File: config.mk
export PLATFORM = asap7
export DESIGN_NAME = password_lock_flat
export DESIGN_NICKNAME = d
export VERILOG_FILES = /design/src/rtl/password_lock_if.sv /design/src/rtl/password_lock.sv /design/src/flat_wrapper.sv
export SDC_FILE = /design/constraint.sdc
export NUM_CORES = 1
export LEC_CHECK = 0
export BUFFER_PORTS_ARGS = -buffer_cell BUFx4_ASAP7_75t_R
export CORE_AREA = 1 1 12.7 12.9
export CORNER = WC
export DETAILED_ROUTE_END_ITERATION = 12
export DIE_AREA = 0 0 13.7 13.9
export PLACE_DENSITY_LB_ADDON = 0.1
export SLEW_MARGIN = 25
export SYNTH_ARGS = -nofsm -noshare
export SYNTH_HDL_FRONTEND = slang
export SYNTH_SLANG_ARGS = --single-unit
File: constraint.sdc
# times in ps, capacitances in fF
create_clock -name clk -period 640 [get_ports clk]
set_clock_uncertainty 15 [all_clocks]
set_input_delay 96 -clock clk [delete_from_list [all_inputs] [get_ports clk]]
set_output_delay 96 -clock clk [all_outputs]
set_load 0.5 [all_outputs]
File: src/rtl/password_lock_if.sv
// Keypad-side bus of password_lock: conditioned key strobes in, lock status out.
interface password_lock_if #(
    parameter int unsigned N         = 4,
    parameter int unsigned DIGITS    = 4,
    parameter int unsigned MAX_TRIES = 3
);
    localparam int unsigned DCW = $clog2(DIGITS + 1);
    localparam int unsigned FCW = $clog2(MAX_TRIES + 1);

    logic           key_valid;
    logic [N-1:0]   key;
    logic           mode;
    logic           clear;
    logic           unlock;
    logic           err;
    logic           locked;
    logic           prog_done;
    logic [DCW-1:0] digit_cnt;
    logic [FCW-1:0] fail_cnt;

    // Key-conditioning side: drives keys, observes status.
    modport master (
        output key_valid, key, mode, clear,
        input  unlock, err, locked, prog_done, digit_cnt, fail_cnt
    );

    // Lock side: consumes keys, drives status.
    modport slave (
        input  key_valid, key, mode, clear,
        output unlock, err, locked, prog_done, digit_cnt, fail_cnt
    );
endinterface

File: src/rtl/password_lock.sv
// Multi-digit keypad password lock with retry counter, timed lockout and
// reprogramming while unlocked.
// Optional feature macro: ENTRY_TIMEOUT_EN -- discards a partial entry (ENTRY or
// PROG) after TIMEOUT idle cycles. Without it a partial entry persists.
module password_lock #(
    parameter int unsigned             N           = 4,
    parameter int unsigned             DIGITS      = 4,
    parameter logic [DIGITS*N-1:0]     DEFAULT_PWD = 16'h1A2B,
    parameter int unsigned             MAX_TRIES   = 3,
    parameter int unsigned             LOCK_CYCLES = 20,
    parameter int unsigned             TIMEOUT     = 16
) (
    input  logic              clk,
    input  logic              rst,
    password_lock_if.slave    bus
);

    localparam int unsigned BW  = DIGITS * N;
    localparam int unsigned DCW = $clog2(DIGITS + 1);
    localparam int unsigned FCW = $clog2(MAX_TRIES + 1);
    localparam int unsigned LCW = $clog2(LOCK_CYCLES + 1);

    typedef enum logic [2:0] {
        S_IDLE,
        S_ENTRY,
        S_CHECK,
        S_OPEN,
        S_PROG,
        S_LOCKOUT
    } state_t;

    // Degenerate configurations are rejected at elaboration.
    if (DIGITS == 0 || MAX_TRIES == 0 || LOCK_CYCLES == 0 || TIMEOUT == 0) begin : g_bad_cfg
        $error("password_lock: DIGITS, MAX_TRIES, LOCK_CYCLES and TIMEOUT must be >= 1");
    end

    state_t          state;
    logic [BW-1:0]   entry_buf;
    logic [BW-1:0]   stored;
    logic [LCW-1:0]  lock_cnt;

    logic [BW-1:0]   shifted_c;
    logic [DCW-1:0]  digit_inc_c;
    logic [FCW-1:0]  fail_inc_c;
    logic            last_digit_c;
    logic            idle_expired_c;

    // Entry buffer with the new key shifted in at the LS digit.
    assign shifted_c    = (entry_buf << N) | BW'(bus.key);
    // Saturating counter increments.
    assign digit_inc_c  = (bus.digit_cnt == DCW'(DIGITS)) ? bus.digit_cnt
                                                          : bus.digit_cnt + DCW'(1);
    assign fail_inc_c   = (bus.fail_cnt == FCW'(MAX_TRIES)) ? bus.fail_cnt
                                                            : bus.fail_cnt + FCW'(1);
    // The key being accepted now completes the code.
    assign last_digit_c = (bus.digit_cnt == DCW'(DIGITS - 1));

`ifdef ENTRY_TIMEOUT_EN
    localparam int unsigned ICW = $clog2(TIMEOUT + 1);
    logic [ICW-1:0] idle_cnt;

    assign idle_expired_c = (idle_cnt == ICW'(TIMEOUT - 1));

    // Idle counter: runs only while a partial entry is open, restarts on each key.
    always_ff @(posedge clk or negedge rst) begin
        if (!rst) begin
            idle_cnt <= '0;
        end else if ((state == S_ENTRY || state == S_PROG) && !bus.key_valid) begin
            idle_cnt <= idle_cnt + ICW'(1);
        end else begin
            idle_cnt <= '0;
        end
    end
`else
    assign idle_expired_c = 1'b0;
`endif

    // Lock FSM with registered indicators, counters, entry buffer and stored code.
    always_ff @(posedge clk or negedge rst) begin
        if (!rst) begin
            state         <= S_IDLE;
            entry_buf     <= '0;
            stored        <= DEFAULT_PWD;
            lock_cnt      <= '0;
            bus.unlock    <= 1'b0;
            bus.err       <= 1'b0;
            bus.locked    <= 1'b0;
            bus.prog_done <= 1'b0;
            bus.digit_cnt <= '0;
            bus.fail_cnt  <= '0;
        end else begin
            bus.err       <= 1'b0;
            bus.prog_done <= 1'b0;

            case (state)
                S_IDLE: begin
                    if (bus.key_valid && !bus.clear) begin
                        entry_buf     <= shifted_c;
                        bus.digit_cnt <= digit_inc_c;
                        state         <= last_digit_c ? S_CHECK : S_ENTRY;
                    end
                end

                S_ENTRY: begin
                    if (bus.clear) begin
                        entry_buf     <= '0;
                        bus.digit_cnt <= '0;
                        state         <= S_IDLE;
                    end else if (bus.key_valid) begin
                        entry_buf     <= shifted_c;
                        bus.digit_cnt <= digit_inc_c;
                        if (last_digit_c) begin
                            state <= S_CHECK;
                        end
                    end else if (idle_expired_c) begin
                        entry_buf     <= '0;
                        bus.digit_cnt <= '0;
                        state         <= S_IDLE;
                    end
                end

                S_CHECK: begin
                    entry_buf     <= '0;
                    bus.digit_cnt <= '0;
                    if (entry_buf == stored) begin
                        bus.unlock   <= 1'b1;
                        bus.fail_cnt <= '0;
                        state        <= S_OPEN;
                    end else begin
                        bus.err      <= 1'b1;
                        bus.fail_cnt <= fail_inc_c;
                        if (fail_inc_c == FCW'(MAX_TRIES)) begin
                            bus.locked <= 1'b1;
                            lock_cnt   <= LCW'(LOCK_CYCLES - 1);
                            state      <= S_LOCKOUT;
                        end else begin
                            state <= S_IDLE;
                        end
                    end
                end

                S_OPEN: begin
                    if (bus.clear) begin
                        bus.unlock <= 1'b0;
                        state      <= S_IDLE;
                    end else if (bus.key_valid && !bus.mode) begin
                        bus.unlock <= 1'b0;
                        if (last_digit_c) begin
                            // Single-digit code: first program key is also the last.
                            stored        <= shifted_c;
                            bus.prog_done <= 1'b1;
                            state         <= S_IDLE;
                        end else begin
                            entry_buf     <= shifted_c;
                            bus.digit_cnt <= digit_inc_c;
                            state         <= S_PROG;
                        end
                    end
                end

                S_PROG: begin
                    if (bus.clear || bus.mode) begin
                        entry_buf     <= '0;
                        bus.digit_cnt <= '0;
                        bus.unlock    <= 1'b1;
                        state         <= S_OPEN;
                    end else if (bus.key_valid) begin
                        if (last_digit_c) begin
                            stored        <= shifted_c;
                            bus.prog_done <= 1'b1;
                            entry_buf     <= '0;
                            bus.digit_cnt <= '0;
                            state         <= S_IDLE;
                        end else begin
                            entry_buf     <= shifted_c;
                            bus.digit_cnt <= digit_inc_c;
                        end
                    end else if (idle_expired_c) begin
                        entry_buf     <= '0;
                        bus.digit_cnt <= '0;
                        bus.unlock    <= 1'b1;
                        state         <= S_OPEN;
                    end
                end

                S_LOCKOUT: begin
                    // Keys and clear are deliberately ignored until the timer expires.
                    if (lock_cnt == '0) begin
                        bus.locked   <= 1'b0;
                        bus.fail_cnt <= '0;
                        state        <= S_IDLE;
                    end else begin
                        lock_cnt <= lock_cnt - LCW'(1);
                    end
                end

                default: begin
                    entry_buf     <= '0;
                    bus.digit_cnt <= '0;
                    bus.unlock    <= 1'b0;
                    bus.locked    <= 1'b0;
                    state         <= S_IDLE;
                end
            endcase
        end
    end

endmodule

File: src/flat_wrapper.sv
// flat-port wrapper written by rule: the top's interface ports become plain ports
module password_lock_flat 
#(
    parameter int unsigned             N           = 4,
    parameter int unsigned             DIGITS      = 4,
    parameter logic [DIGITS*N-1:0]     DEFAULT_PWD = 16'h1A2B,
    parameter int unsigned             MAX_TRIES   = 3,
    parameter int unsigned             LOCK_CYCLES = 20,
    parameter int unsigned             TIMEOUT     = 16
)
  (clk, rst, bus_key_valid, bus_key, bus_mode, bus_clear, bus_unlock, bus_err, bus_locked, bus_prog_done, bus_digit_cnt, bus_fail_cnt);
  password_lock_if #(.N(N), .DIGITS(DIGITS), .MAX_TRIES(MAX_TRIES)) bus_i ();
  input  logic clk;
  input  logic rst;
  input wire logic [$bits(bus_i.key_valid)-1:0] bus_key_valid;
  input wire logic [$bits(bus_i.key)-1:0] bus_key;
  input wire logic [$bits(bus_i.mode)-1:0] bus_mode;
  input wire logic [$bits(bus_i.clear)-1:0] bus_clear;
  output wire logic [$bits(bus_i.unlock)-1:0] bus_unlock;
  output wire logic [$bits(bus_i.err)-1:0] bus_err;
  output wire logic [$bits(bus_i.locked)-1:0] bus_locked;
  output wire logic [$bits(bus_i.prog_done)-1:0] bus_prog_done;
  output wire logic [$bits(bus_i.digit_cnt)-1:0] bus_digit_cnt;
  output wire logic [$bits(bus_i.fail_cnt)-1:0] bus_fail_cnt;
  assign bus_i.key_valid = bus_key_valid;
  assign bus_i.key = bus_key;
  assign bus_i.mode = bus_mode;
  assign bus_i.clear = bus_clear;
  assign bus_unlock = bus_i.unlock;
  assign bus_err = bus_i.err;
  assign bus_locked = bus_i.locked;
  assign bus_prog_done = bus_i.prog_done;
  assign bus_digit_cnt = bus_i.digit_cnt;
  assign bus_fail_cnt = bus_i.fail_cnt;
  password_lock #(.N(N), .DIGITS(DIGITS), .DEFAULT_PWD(DEFAULT_PWD), .MAX_TRIES(MAX_TRIES), .LOCK_CYCLES(LOCK_CYCLES), .TIMEOUT(TIMEOUT)) u_core (.clk(clk), .rst(rst), .bus(bus_i));
endmodule
-- Word-level counts from Yosys, hierarchy flattened
Cells that the tools add are included.
- $add $sub $neg: 3
- multipliers: 0
- divide/modulo/power cells: 0
- magnitude comparators: 0
- equal/unequal tests: 27
- shift-type cells: 0
- multiplexer cells: 67
- bitwise gates (word level): 4
- reduce and logical (&&, ||, !) cells: 18
- operators with widths (operator ; number):
    2-to-1 mux 16 bit ; 14
    case mux 16 bit (5 select lines) ; 1
    2-to-1 mux 3 bit ; 23
    case mux 16 bit (2 select lines) ; 1
    case mux 3 bit (6 select lines) ; 1
    == test 16 bit ; 1
    bitwise OR 16 x 4 -> 16 bit ; 1
    2-to-1 mux 5 bit ; 3
    case mux 3 bit (5 select lines) ; 1
    2-to-1 mux 1 bit ; 14
    AND reduction 7 bit ; 2
    != test 2 x 1 -> 1 bit, second input constant ; 6
    != test 2 bit, second input constant ; 6
    AND reduction 4 bit ; 3
    case mux 5 bit (2 select lines) ; 1
    == test 3 x 2 -> 1 bit, second input constant ; 3
    == test 3 bit, second input constant ; 3
    != test 3 x 2 -> 1 bit, second input constant ; 3
    2-to-1 mux 2 bit ; 4
    zero test 5 bit ; 1
    AND reduction 5 bit ; 1
    subtractor 5 x 1 -> 5 bit, second input constant ; 1
    == test 2 bit, second input constant ; 2
    case mux 1 bit (4 select lines) ; 1
    other kinds (17) ; 22
- register bits after elaboration: 49
- latch bits: 0
- memory bits (writable): 0
- bits in read-only memories: 0
- bits of input ports: 9
- output and inout port bits: 9
- logic and storage cells: 129
- memories kept: 0

-- Longest topological paths before layout
Gate-level depths: netlist (run 1).
- word-level depth: 6
- mapped depth: 9
- gate-level depth less buffers: 7

-- Worst setup path before layout (run 1)
No wires, ideal clock.
- kind: register to register
- from: register u_core.state[0]
- to: register u_core.entry_buf[10]
- setup time: 41.6 ps
- data arrival time: 428.0 ps
- required time: 583.4 ps
- slack: 155.4 ps
- cell stages (with the launch flop): 9
- path buffers: 2
- clock period less this slack: 484.6 ps
- cells stage by stage: DFFASRHQNx1 > BUFx12f > OR2x2 > OR2x6 > AO21x1 > AOI22x1 > NOR2x2 > BUFx12f > OAI22x1
- word-level cells in the longest chain between the ends: 3
- elaborated cells between the ends (all ways): 14
- those cells by class: 10 x eq/ne; 1 x mux; 1 x bitwise; 2 x reduce/logical
- ends and longest elaborated chain (what ; RTL line ; RTL):
    start, declared ; password_lock.sv:37 ; state_t state;
    start signal, assigned ; password_lock.sv:100 ; state <= last_digit_c ? S_CHECK : S_ENTRY;
    == test 3 bit, or another cell as far along ; password_lock.sv:95 ; case (state)
    != test 3 x 2 -> 1 bit (no line), or another cell as far along ; - ;
    AND reduction 7 bit (no line) ; - ;
    end signal, assigned ; password_lock.sv:98 ; entry_buf <= shifted_c;
    end signal, assigned ; password_lock.sv:110 ; entry_buf <= shifted_c;
    end signal, assigned ; password_lock.sv:154 ; entry_buf <= shifted_c;
    end, declared ; password_lock.sv:38 ; logic [BW-1:0] entry_buf;
Parallel ways exist; a longest one is shown, timed or not.
A chain may end at the register's enable or synchronous reset.

-- Worst setup path after layout (run 1)
- from: register u_core.state[0]
- to: register u_core.entry_buf[13]
The elaborated chain is that of the path after synthesis.

==> results of run 1 <==
==> routing by layer <==
| layer | up-vias | share of wire |
|---|---|---|
| M7 | - | 0 |
| M6 | 0 | 0 |
| M5 | 0 | 0.018 |
| M4 | 14 | 0.048 |
| M3 | 76 | 0.47 |
| M2 | 1518 | 0.46 |
| M1 | 968 | - |
==> synth_stat cells, drive strengths merged (3+ instances only) <==
cell	instances
DFFASRHQN	49
INV	23
AOI21	20
AO21	18
AND3	17
NAND2	16
OAI22	16
XNOR2	16
NOR2	13
BUF	11
OA21	10
OR3	6
AND2	5
AND4	5
OAI21	5
OR2	4
AOI22	3
==> registers in the layout, indices dropped and copies added, names as in the netlist <==
register              count
u_core.lock_cnt           5
u_core.bus.unlock         1
u_core.stored            16
u_core.state              3
u_core.entry_buf         16
u_core.bus.err            1
u_core.bus.locked         1
u_core.bus.fail_cnt       2
u_core.bus.prog_done      1
u_core.bus.digit_cnt      3
==> power breakdown <==
part	switching (mW)	internal (mW)	total [mW]
Sequential	0.0323	0.0997	0.132
Clock	0.0246	0.0212	0.0458
Combinational	0.0881	0.0846	0.173
==> final cells by class <==
cell class,instances,area share
multi-input cells,169,0.4078
flip-flops and latches,49,0.3994
well taps,86,0.05392
repair buffers,24,0.04828
tie cells,49,0.04608
inverters,23,0.02320
clock buffers,7,0.01912
clock inverters,1,0.002194
==> through the flow <==
stage	util	cells	hold WS, ps	area [sq um]	setup WS (ps)
after floorplan	-	301	38.16	42.22	155.4
after global placement	0.3361	400	69.34	45.52	102.6
after detailed placement	0.3361	400	69.71	45.52	100.6
after CTS	0.3435	408	24.22	46.51	93.04
after global routing	0.3435	408	21.91	46.51	70.07
final	0.3435	408	26.47	46.51	94.58
==> logic make-up (layout without fill, tap and decap cells) <==
group	after synthesis	after routing	synth area share
xor+xnor	17	17	0.06795
simple gates	71	71	0.1635
compound gates	81	81	0.2413
flops	49	49	0.4629
other cells	1	49	0.001090
buf+inv	34	55	0.06323
==> layout by cell type (no fill, tap or decap), drive strengths merged <==
master | Yosys | final
AOI221 | 1 | 1
BUF | 11 | 31
AO221 | 2 | 2
AOI211 | 1 | 1
AND4 | 5 | 5
AO22 | 1 | 1
OA21 | 10 | 10
OAI22 | 16 | 16
AND5 | 2 | 2
OA22 | 1 | 1
OR3 | 6 | 6
AND3 | 17 | 17
AO21 | 18 | 18
NAND2 | 16 | 16
INV | 23 | 24
DFFASRHQN | 49 | 49
OA211 | 2 | 2
OA31 | 1 | 1
XNOR2 | 16 | 16
NOR2 | 13 | 13
AOI22 | 3 | 3
OR2 | 4 | 4
XOR2 | 1 | 1
OR4 | 2 | 2
AOI21 | 20 | 20
TIEHI | 1 | 49
OR5 | 1 | 1
AND2 | 5 | 5
OAI21 | 5 | 5
==> how the worst min path moves through the flow <==
| stage | from | endpoint | slack [ps] | depth (start not counted) |
|---|---|---|---|---|
| 4_1_cts | bus_key[1] | u_core.entry_buf[1] | 24 | 3 |
| 2_1_floorplan | rst | u_core.stored[0] | 38 | 0 |
| 3_5_place_dp | u_core.bus.unlock | u_core.bus.unlock | 70 | 1 |
| 6_report | rst | u_core.stored[10] | 26 | 1 |
| 3_3_place_gp | u_core.bus.unlock | u_core.bus.unlock | 69 | 1 |
| 5_1_grt | bus_key[1] | u_core.entry_buf[1] | 22 | 3 |
==> summary.md, run 1 <==
| Metric | Value |
|---|---|
| DR iter-0 viols | `26` |
| Max_slew headroom | `0.3906` |
| Footprint of the multi-input gates | `around 19 sq um` |
| Fraction of layout cells with a size suffix above 1 | `0.2360` |
| Die Width | `between 10 and 15 um` |
| Reg2Reg Launch Point | `u_core.state[0]` |
| Min-delay worst type | `in -> async` |
| Mean Syn Cell Area | `roughly 0.16 sq um` |
| Critical R2R Capture | `u_core.entry_buf[13]` |
| Max_cap viols | `0` |
| Critical-path cell list | `INVx5, OR3x1, AO21x1, AND2x2, OR4x1, BUFx2, OAI22x1` |
| Setup crit end | `u_core.entry_buf[13]` |
| Via count | `roughly 2600` |
| Post-route minimum period | `545.4 ps` |
| Yosys warns | `1` |
| Hold Fails Final Rpt | `0` |
| Routed wire length per instance | `1.890 um` |
| Fillers | `~670` |
| Antenna diodes | `0` |
| Max stage delay on crit path | `about 150 ps` |
| Pre-Repair DR Iteration Count | `4` |
| FFs w/ async S/R, synth | `1.000` |
| Fin nets | `between 300 and 400` |
| Routed Antenna Nets | `0` |
| CP startpoint kind | `flop` |
| Post-CTS Setup Repair Bufs | `0` |
| F_max | `about 1800 MHz` |
| Crit end category | `flop` |
| Routed wire length | `~770 um` |
| Residual DRC | `0` |
| Maximum vdd drop | `around 0.0022 V` |
| #FFs+latches synth | `around 50` |
| Global Route Usage Sum | `0.05187` |
| First-pass GRT wire length | `1246 um` |
| Critical Path Stages | `7` |
| CP Class | `reg -> reg` |
| Max H-tree Level | `2` |
| Initial Util | `0.2963` |
| M2 Resource Use GR | `0.1275` |
| FF-to-FF setup slack | `95 ps` |
| Area Growth Syn to Fin | `15.92%` |
| Setup violators final | `0` |
| Most used flip-flop cell after synthesis | `DFFASRHQNx1` |
| M3 WL | `361 um` |
| GR Util M4 | `0.01744` |
| Slew Limit Fails | `0` |
| Sequential share of the synthesized area | `0.4629` |
| Gr ovfl total | `0` |
| GR M3 Demand/Resource | `0.09577` |
| Ranking of synthesized cells by area | `DFFASRHQNx1 46%, XNOR2x2 6.4%, OAI22x1 5.8%, AOI21x1 5.8%, AO21x1 3.9%` |
| Critical path's slowest cell | `DFFASRHQNx1` |
| Run status | `finished clean` |
| Post-CTS Hold Fix Bufs | `0` |
| Leak pwr | `~450 nW` |
| WL M2 | `about 360 um` |
| Cells after Synth | `between 200 and 300` |
| Clk sinks | `~50` |
| Core area | `roughly 140 sq um` |
| Bufs and invs on worst path | `2` |
| CP top delay family | `simple AND/OR/NAND/NOR gates` |
| Setup TNS | `0 ps` |
| Cell count of the worst reg-to-reg path | `7` |
| Cts bufs inserted | `5` |
| PortBufs | `17` |
| Largest net degree at the start of global routing | `50` |
| Clock tree buffer depth | `2` |
| Clock Latency Late Sink | `around 87 ps` |
| Least-Margin Pin Slew | `around 200 ps` |
| Crit path from | `u_core.state[0]` |
| WL M4 | `approximately 37 um` |
| # rows | `43` |
| # resized after CTS | `0` |
| Number of global-route vias before repair | `~2300` |
| Register area | `18.57 sq um` |
| PwrDens | `around 7500 mW/mm^2` |
| RSZ-0062 raised after global routing | `false` |
| Worst EP required | `678 ps` |
| Unique cell type count in the Yosys netlist | `37` |
| Routability Congestion | `0.5190` |
| Total power | `350.9 uW` |
| Worst-path fanout max | `16` |
| CTS root buf | `BUFx4` |
| Vias/cell | `roughly 6.3` |
| Yosys top cell area share | `0.4629` |
| Die height | `~14 um` |
| Fin crit share | `0.8522` |
| Mapped Area | `between 40 and 50 sq um` |
| Busiest layer in global routing | `M2` |
| Die ar. | `190.4 sq um` |
| HPWL Detailed | `around 530 um` |
| CTS tree | `done` |
| Arrival @ worst endpoint | `583 ps` |
| Top Ports | `18` |
| Worst-path clk slew | `44 ps` |
| Area leader, netlist | `DFFASRHQNx1` |
(Power assumes the default switching activity.)
==> inputs of run 2 (changes only) <==
CELL_PAD_IN_SITES_DETAIL_PLACEMENT = 0   (was unset)
CELL_PAD_IN_SITES_GLOBAL_PLACEMENT = 1   (was unset)
==> summary.md, run 2 (same netlist as run 1, synthesis figures left out) <==
| Metric | Value |
|---|---|
| Die Width | `13.70 um (unchanged)` |
| P_int | `200.6 uW (was 205.5 uW)` |
| # rows | `43 (unchanged)` |
| Top Ports | `18 (unchanged)` |
| Die height | `13.90 um (unchanged)` |
| Routed wire length | `764 um (was 771 um)` |
| Die ar. | `190.4 sq um (unchanged)` |
| Antenna diodes | `0 (unchanged)` |
| Setup TNS | `0 ps (unchanged)` |
| Residual DRC | `0 (unchanged)` |
| Fin nets | `329 (was 330)` |
| Hold Fails Final Rpt | `0 (unchanged)` |
| Max_slew headroom | `0.3998 (was 0.3906)` |
| Run status | `finished clean (unchanged)` |
| Final Util | `0.3417 (was 0.3435)` |
| Clock Power Share | `0.118 (was 0.130)` |
| Number of global-route vias before repair | `2434 (was 2325)` |
| Global Route Usage Sum | `0.05218 (was 0.05187)` |
| CTS tree | `done (unchanged)` |
| Largest net degree at the start of global routing | `50 (unchanged)` |
| Worst-path clk slew | `42 ps (was 44 ps)` |
| Via count | `2486 (was 2576)` |
| Routability Congestion | `0.5128 (was 0.5190)` |
| Maximum vdd drop | `0.001880 V (was 0.002231 V)` |
| Vias/cell | `6.108 (was 6.314)` |
| Post-CTS Hold Fix Bufs | `0 (unchanged)` |
| Crit end category | `flop (unchanged)` |
| PortBufs | `17 (unchanged)` |
| HPWL Detailed | `540.9 um (was 528.7 um)` |
| Largest regs | `u_core.entry_buf (16), u_core.stored (16), u_core.lock_cnt (5) (unchanged)` |
| Post-place setup slack | `74.90 ps (was 100.6 ps)` |
| Routed Antenna Nets | `0 (unchanged)` |
| Hold Worst Slack | `25.58 ps (was 26.47 ps)` |
| Max H-tree Level | `2 (unchanged)` |
| Pre-Repair DR Iteration Count | `3 (was 4)` |
| CTS root buf | `BUFx4 (unchanged)` |
| DR iter-0 viols | `52 (was 26)` |
| Critical path's slowest cell | `DFFASRHQNx1 (unchanged)` |
| Seq pwr share | `0.383 (was 0.377)` |
| Critical-path cell list | `INVx5, OR3x1, AO21x1, AND2x2, OR4x1, BUFx2, OAI22x1 (unchanged)` |
| Core area | `135.4 sq um (unchanged)` |
| Min-delay worst type | `in -> async (unchanged)` |
| Sw Share | `0.4154 (was 0.4133)` |
| Worst-path fanout max | `16 (unchanged)` |
| Area Growth Syn to Fin | `15.33% (was 15.92%)` |
| Post-CTS Setup Repair Bufs | `0 (unchanged)` |
| Fraction of layout cells with a size suffix above 1 | `0.2336 (was 0.2360)` |
| Post-route minimum period | `570.3 ps (was 545.4 ps)` |
| Most frequent cells in the layout | `49 x DFFASRHQNx1, 49 x TIEHIx1, 22 x BUFx4, 21 x INVx1, 20 x AOI21x1 (unchanged)` |
| Least-Margin Pin Slew | `192.0 ps (was 195.0 ps)` |
| Routed wire length per instance | `1.877 um (was 1.890 um)` |
| Sw Pwr | `142.8 uW (was 145.0 uW)` |
| Setup violators final | `0 (unchanged)` |
| Fin crit share | `0.8911 (was 0.8522)` |
| # resized after CTS | `0 (unchanged)` |
| Max stage delay on crit path | `162 ps (was 153 ps)` |
| CP startpoint kind | `flop (unchanged)` |
| First-pass GRT wire length | `1254 um (was 1246 um)` |
| Worst setup margin | `69.71 ps (was 94.58 ps)` |
| Worst EP required | `677 ps (was 678 ps)` |
| Arrival @ worst endpoint | `607 ps (was 583 ps)` |
| RSZ-0062 raised after global routing | `false (unchanged)` |
| Fillers | `693 (was 671)` |
| PwrDens | `7432 mW/mm^2 (was 7545 mW/mm^2)` |
| Initial Util | `0.2963 (unchanged)` |
| Gr ovfl total | `0 (unchanged)` |
| Slew Limit Fails | `0 (unchanged)` |
| Leak pwr | `442.7 nW (was 447.9 nW)` |
| Cts bufs inserted | `5 (unchanged)` |
| Combinational Power Share | `0.499 (was 0.493)` |
| F_max | `1754 MHz (was 1833 MHz)` |
| Clk sinks | `49 (unchanged)` |
| Clock tree buffer depth | `2 (unchanged)` |
| CP Class | `reg -> reg (unchanged)` |
| Clock Latency Late Sink | `86 ps (was 87 ps)` |
| Max_cap viols | `0 (unchanged)` |
run 2: cell count changes in the layout (fill, tap and decap cells not counted):
cell    before  now
BUFx10       1    0
INVx3        0    1
INVx5        2    1
run 2: area by class of cell:
class | instances | area, sq um | area share
clock buffers | 7 | 0.7582 | 0.01638
tie cells | 49 | 2.143 | 0.04631
repair buffers | 23 | 2.172 | 0.04694
flip-flops and latches | 49 | 18.57 | 0.4014
well taps | 86 | 2.508 | 0.05419
inverters | 23 | 1.079 | 0.02331
multi-input cells | 169 | 18.97 | 0.4099
clock inverters | 1 | 0.07290 | 0.001575
run 2: layer usage:
metal  up-vias  track usage  wire [um]
M7           -            0          0
M6           0            0          0
M5           0      0.01629         17
M4          14      0.01498         26
M3          57       0.1025        366
M2        1449       0.1212        353
M1         966            -          -
run 2: power groups by stage:
stage               Sequential (mW)  Combinational [mW]  Clock [mW]
floorplan                     0.124               0.171           0
global placement              0.135               0.173           0
detailed placement            0.135               0.173           0
CTS                           0.133               0.174      0.0417
global route                  0.135               0.183      0.0442
finish                        0.132               0.172      0.0404
run 2: through the flow:
step                      std cells  power, mW  instance area, sq um
after global placement          399     0.3084                 45.45
after CTS                       407     0.3482                 46.28
final                           407     0.3439                 46.28
after floorplan                 301     0.2950                 42.22
after detailed placement        399     0.3079                 45.45
after global routing            407     0.3617                 46.28
run 2: worst max-delay path, delay by kind of cell, from the launching register on:
kind / cells / cell delay (ps)
AOI/OAI and AO/OA: 2 / 83
and+or+nand+nor: 3 / 158
DFF: 1 / 162
buffers and inverters: 2 / 109
run 2: final timing paths:
kind / startpoint / to / slack [ps] / cells after the start
worst max-delay path: u_core.state[0] / u_core.entry_buf[7] / 70 / 7
worst max register to register: u_core.state[0] / u_core.entry_buf[7] / 70 / 7
max in group asynchronous: rst / u_core.stored[1] / 485 / 1
worst min register to register: u_core.bus.locked / u_core.bus.locked / 67 / 1
worst min-delay path: rst / u_core.lock_cnt[1] / 26 / 1
min in group clk: bus_key[3] / u_core.entry_buf[3] / 28 / 3
==> inputs of run 3 (changes only) <==
ABC_AREA = 1   (was unset)
CORE_AREA = 1 1 13.9 14.1   (was 1 1 12.7 12.9)
DIE_AREA = 0 0 14.9 15.1   (was 0 0 13.7 13.9)
==> summary.md, run 3 <==
| Metric | Value |
|---|---|
| Crit end category | `flop (unchanged)` |
| Slew Limit Fails | `0 (unchanged)` |
| Worst-path fanout max | `19 (was 16)` |
| # rows | `48 (was 43)` |
| # resized after CTS | `0 (unchanged)` |
| Yosys warns | `1 (unchanged)` |
| Fraction of layout cells with a size suffix above 1 | `0.2126 (was 0.2336)` |
| Area Growth Syn to Fin | `13.03% (was 15.33%)` |
| Total power | `403.4 uW (was 343.9 uW)` |
| Bufs and invs on worst path | `4 (was 2)` |
| Max_cap viols | `0 (unchanged)` |
| #FFs+latches synth | `49 (unchanged)` |
| Clk sinks | `49 (unchanged)` |
| Setup violators final | `0 (unchanged)` |
| Fin nets | `422 (was 329)` |
| HP Start | `bus_key[0]` |
| Most frequent cell after synthesis | `OAI21x1 (was DFFASRHQNx1)` |
| Min-delay worst type | `in -> reg (was in -> async)` |
| PortBufs | `17 (unchanged)` |
| WL M2 | `433 um (was 353 um)` |
| Setup TNS | `0 ps (unchanged)` |
| Clock Latency Late Sink | `88 ps (was 86 ps)` |
| Number of global-route vias before repair | `2795 (was 2434)` |
| Clock tree buffer depth | `2 (unchanged)` |
| CTS tree | `done (unchanged)` |
| Ranking of synthesized cells by area | `DFFASRHQNx1 38%, OAI21x1 15%, NOR2x1 7.7%, NAND2x1 6.3%, XNOR2x2 5.2% (was DFFASRHQNx1 46%, XNOR2x2 6.4%, OAI22x1 5.8%, AOI21x1 5.8%, AO21x1 3.9%)` |
| WL M4 | `30 um (was 26 um)` |
| Arrival @ worst endpoint | `559 ps (was 607 ps)` |
| Critical-path cell list | `INVx1, NAND2x1, INVx1, NAND2x1, AO21x1, INVx2, BUFx6f, AO21x1 (was INVx5, OR3x1, AO21x1, AND2x2, OR4x1, BUFx2, OAI22x1)` |
| Most used flip-flop cell after synthesis | `DFFASRHQNx1 (unchanged)` |
| Worst EP required | `688 ps (was 677 ps)` |
| Max stage delay on crit path | `127 ps (was 162 ps)` |
| Least-Margin Pin Slew | `203.6 ps (was 192.0 ps)` |
| Area leader, netlist | `DFFASRHQNx1 (unchanged)` |
| Fin crit share | `0.7990 (was 0.8911)` |
| Post-synth top cells | `65 x OAI21x1, 49 x DFFASRHQNx1, 43 x NOR2x1, 36 x INVx1, 35 x NAND2x1 (was 49 x DFFASRHQNx1, 21 x INVx1, 20 x AOI21x1, 18 x AO21x1, 17 x AND3x1)` |
| HPWL Detailed | `667 um (was 540.9 um)` |
| RSZ-0062 raised after global routing | `false (unchanged)` |
| Core area | `166.6 sq um (was 135.4 sq um)` |
| Fillers | `872 (was 693)` |
| Residual DRC | `0 (unchanged)` |
| Post-CTS Setup Repair Bufs | `0 (unchanged)` |
| Initial Util | `0.2937 (was 0.2963)` |
| F_max | `1956 MHz (was 1754 MHz)` |
| Mapped Area | `48.92 sq um (was 40.12 sq um)` |
| Unique cell type count in the Yosys netlist | `33 (was 37)` |
| CP top delay family | `buffers and inverters (was flip-flops)` |
| Yosys top cell area share | `0.3797 (was 0.4629)` |
| Max H-tree Level | `2 (unchanged)` |
| Routed wire length per instance | `1.867 um (was 1.877 um)` |
| Die ar. | `225.0 sq um (was 190.4 sq um)` |
| Reg2Reg Launch Point | `u_core.state[1] (was u_core.state[0])` |
| PwrDens | `7297 mW/mm^2 (was 7432 mW/mm^2)` |
| Hold depth | `3` |
| Routability Congestion | `0.5171 (was 0.5128)` |
| Pre-Repair DR Iteration Count | `3 (unchanged)` |
| Cts bufs inserted | `5 (unchanged)` |
| Post-place setup slack | `128.4 ps (was 74.90 ps)` |
| Sequential share of the synthesized area | `0.3797 (was 0.4629)` |
| Cells after Synth | `350 (was 253)` |
| CP Class | `reg -> reg (unchanged)` |
| M3 WL | `470 um (was 366 um)` |
| Leak pwr | `556.3 nW (was 442.7 nW)` |
| Most frequent cells in the layout | `65 x OAI21x1, 49 x DFFASRHQNx1, 49 x TIEHIx1, 43 x NOR2x1, 36 x INVx1 (was 49 x DFFASRHQNx1, 49 x TIEHIx1, 22 x BUFx4, 21 x INVx1, 20 x AOI21x1)` |
| Final Util | `0.3319 (was 0.3417)` |
| Cell count of the worst reg-to-reg path | `8 (was 7)` |
| Maximum vdd drop | `0.001837 V (was 0.001880 V)` |
| Antenna diodes | `0 (unchanged)` |
| Worst setup margin | `128.7 ps (was 69.71 ps)` |
| Critical Path Stages | `8 (was 7)` |
| Post-CTS Hold Fix Bufs | `0 (unchanged)` |
| Die Width | `14.90 um (was 13.70 um)` |
| Top Ports | `18 (unchanged)` |
| DR iter-0 viols | `56 (was 52)` |
| Post-DP Area | `54.30 sq um (was 45.45 sq um)` |
| Routed wire length | `952 um (was 764 um)` |
| Global Route Usage Sum | `0.05390 (was 0.05218)` |
| Mean Syn Cell Area | `0.1398 sq um (was 0.1586 sq um)` |
| Via count | `3062 (was 2486)` |
| Fin area | `55.29 sq um (was 46.28 sq um)` |
| Die height | `15.10 um (was 13.90 um)` |
| CP startpoint kind | `flop (unchanged)` |
| Gr ovfl total | `0 (unchanged)` |
| Commonest non-fill, non-tap cell in the layout | `OAI21x1` |
| Vias/cell | `6.004 (was 6.108)` |
| Hold Fails Final Rpt | `0 (unchanged)` |
| Post-route minimum period | `511.3 ps (was 570.3 ps)` |
| Crit path from | `u_core.state[1] (was u_core.state[0])` |
| Run status | `finished clean (unchanged)` |
| Largest regs | `u_core.entry_buf (16), u_core.stored (16), u_core.lock_cnt (5) (unchanged)` |
| Max_slew headroom | `0.3636 (was 0.3998)` |
| FFs w/ async S/R, synth | `1.000 (unchanged)` |
| CTS root buf | `BUFx4 (unchanged)` |
| Largest net degree at the start of global routing | `50 (unchanged)` |
| Routed Antenna Nets | `0 (unchanged)` |
| Worst-path clk slew | `45 ps (was 42 ps)` |
| First-pass GRT wire length | `1505 um (was 1254 um)` |
| Critical path's slowest cell | `DFFASRHQNx1 (unchanged)` |
[run 3: per-layer routing]
| metal | GRT usage | part of all wire | up-vias |
|---|---|---|---|
| M1 | - | - | 1195 |
| M2 | 0.1280 | 0.45 | 1793 |
| M3 | 0.1056 | 0.49 | 57 |
| M4 | 0.01542 | 0.032 | 17 |
| M5 | 0.01304 | 0.018 | 0 |
| M6 | 0 | 0 | 0 |
| M7 | 0 | 0 | - |
[run 3: area by class of cell]
class / instances / area [sq um] / share of cell area
clock buffers: 7 / 0.8894 / 0.01609
clock inverters: 1 / 0.1021 / 0.001846
inverters: 43 / 2.056 / 0.03718
multi-input cells: 244 / 26.61 / 0.4813
flip-flops and latches: 49 / 18.57 / 0.3360
well taps: 96 / 2.799 / 0.05063
tie cells: 49 / 2.143 / 0.03877
repair buffers: 21 / 2.114 / 0.03824
[run 3: path summary, 6_finish.rpt]
path / slack [ps] / to
worst max-delay path: 129 / u_core.stored[7]
worst min-delay path: 22 / u_core.entry_buf[0]
worst max register to register: 129 / u_core.stored[7]
worst min register to register: 77 / u_core.lock_cnt[4]
max in group asynchronous: 484 / u_core.stored[5]
min in group asynchronous: 26 / u_core.stored[7]
[run 3: logic make-up after synthesis]
| group | after synthesis | share of synthesized area |
|---|---|---|
| AOI/OAI and AO/OA | 106 | 0.2393 |
| and+or+nand+nor | 106 | 0.1997 |
| buffers and inverters | 56 | 0.07541 |
| DFF | 49 | 0.3797 |
| xor gates and xnor gates | 32 | 0.1049 |
| other | 1 | 0.0008942 |
[run 3: worst register-to-register path, delay by kind of cell (launching register included)]
kind	cells	stage delay, ps
buffers and inverters	4	216
flip-flops	1	127
AO/OA/AOI/OAI	2	79
AND/OR/NAND/NOR	2	51
[run 3: power breakdown]
part,internal (mW),switching (mW)
combinational,0.0995,0.128
clock,0.0212,0.0253
sequential,0.100,0.0283
total,0.221,0.182
[run 3: metrics by stage]
stage | instances | hold WS (ps)
final | 510 | 21.86
after global routing | 510 | 15.45
after CTS | 510 | 18.35
after detailed placement | 502 | 77.83
after global placement | 502 | 77.39
after floorplan | 398 | 38.16
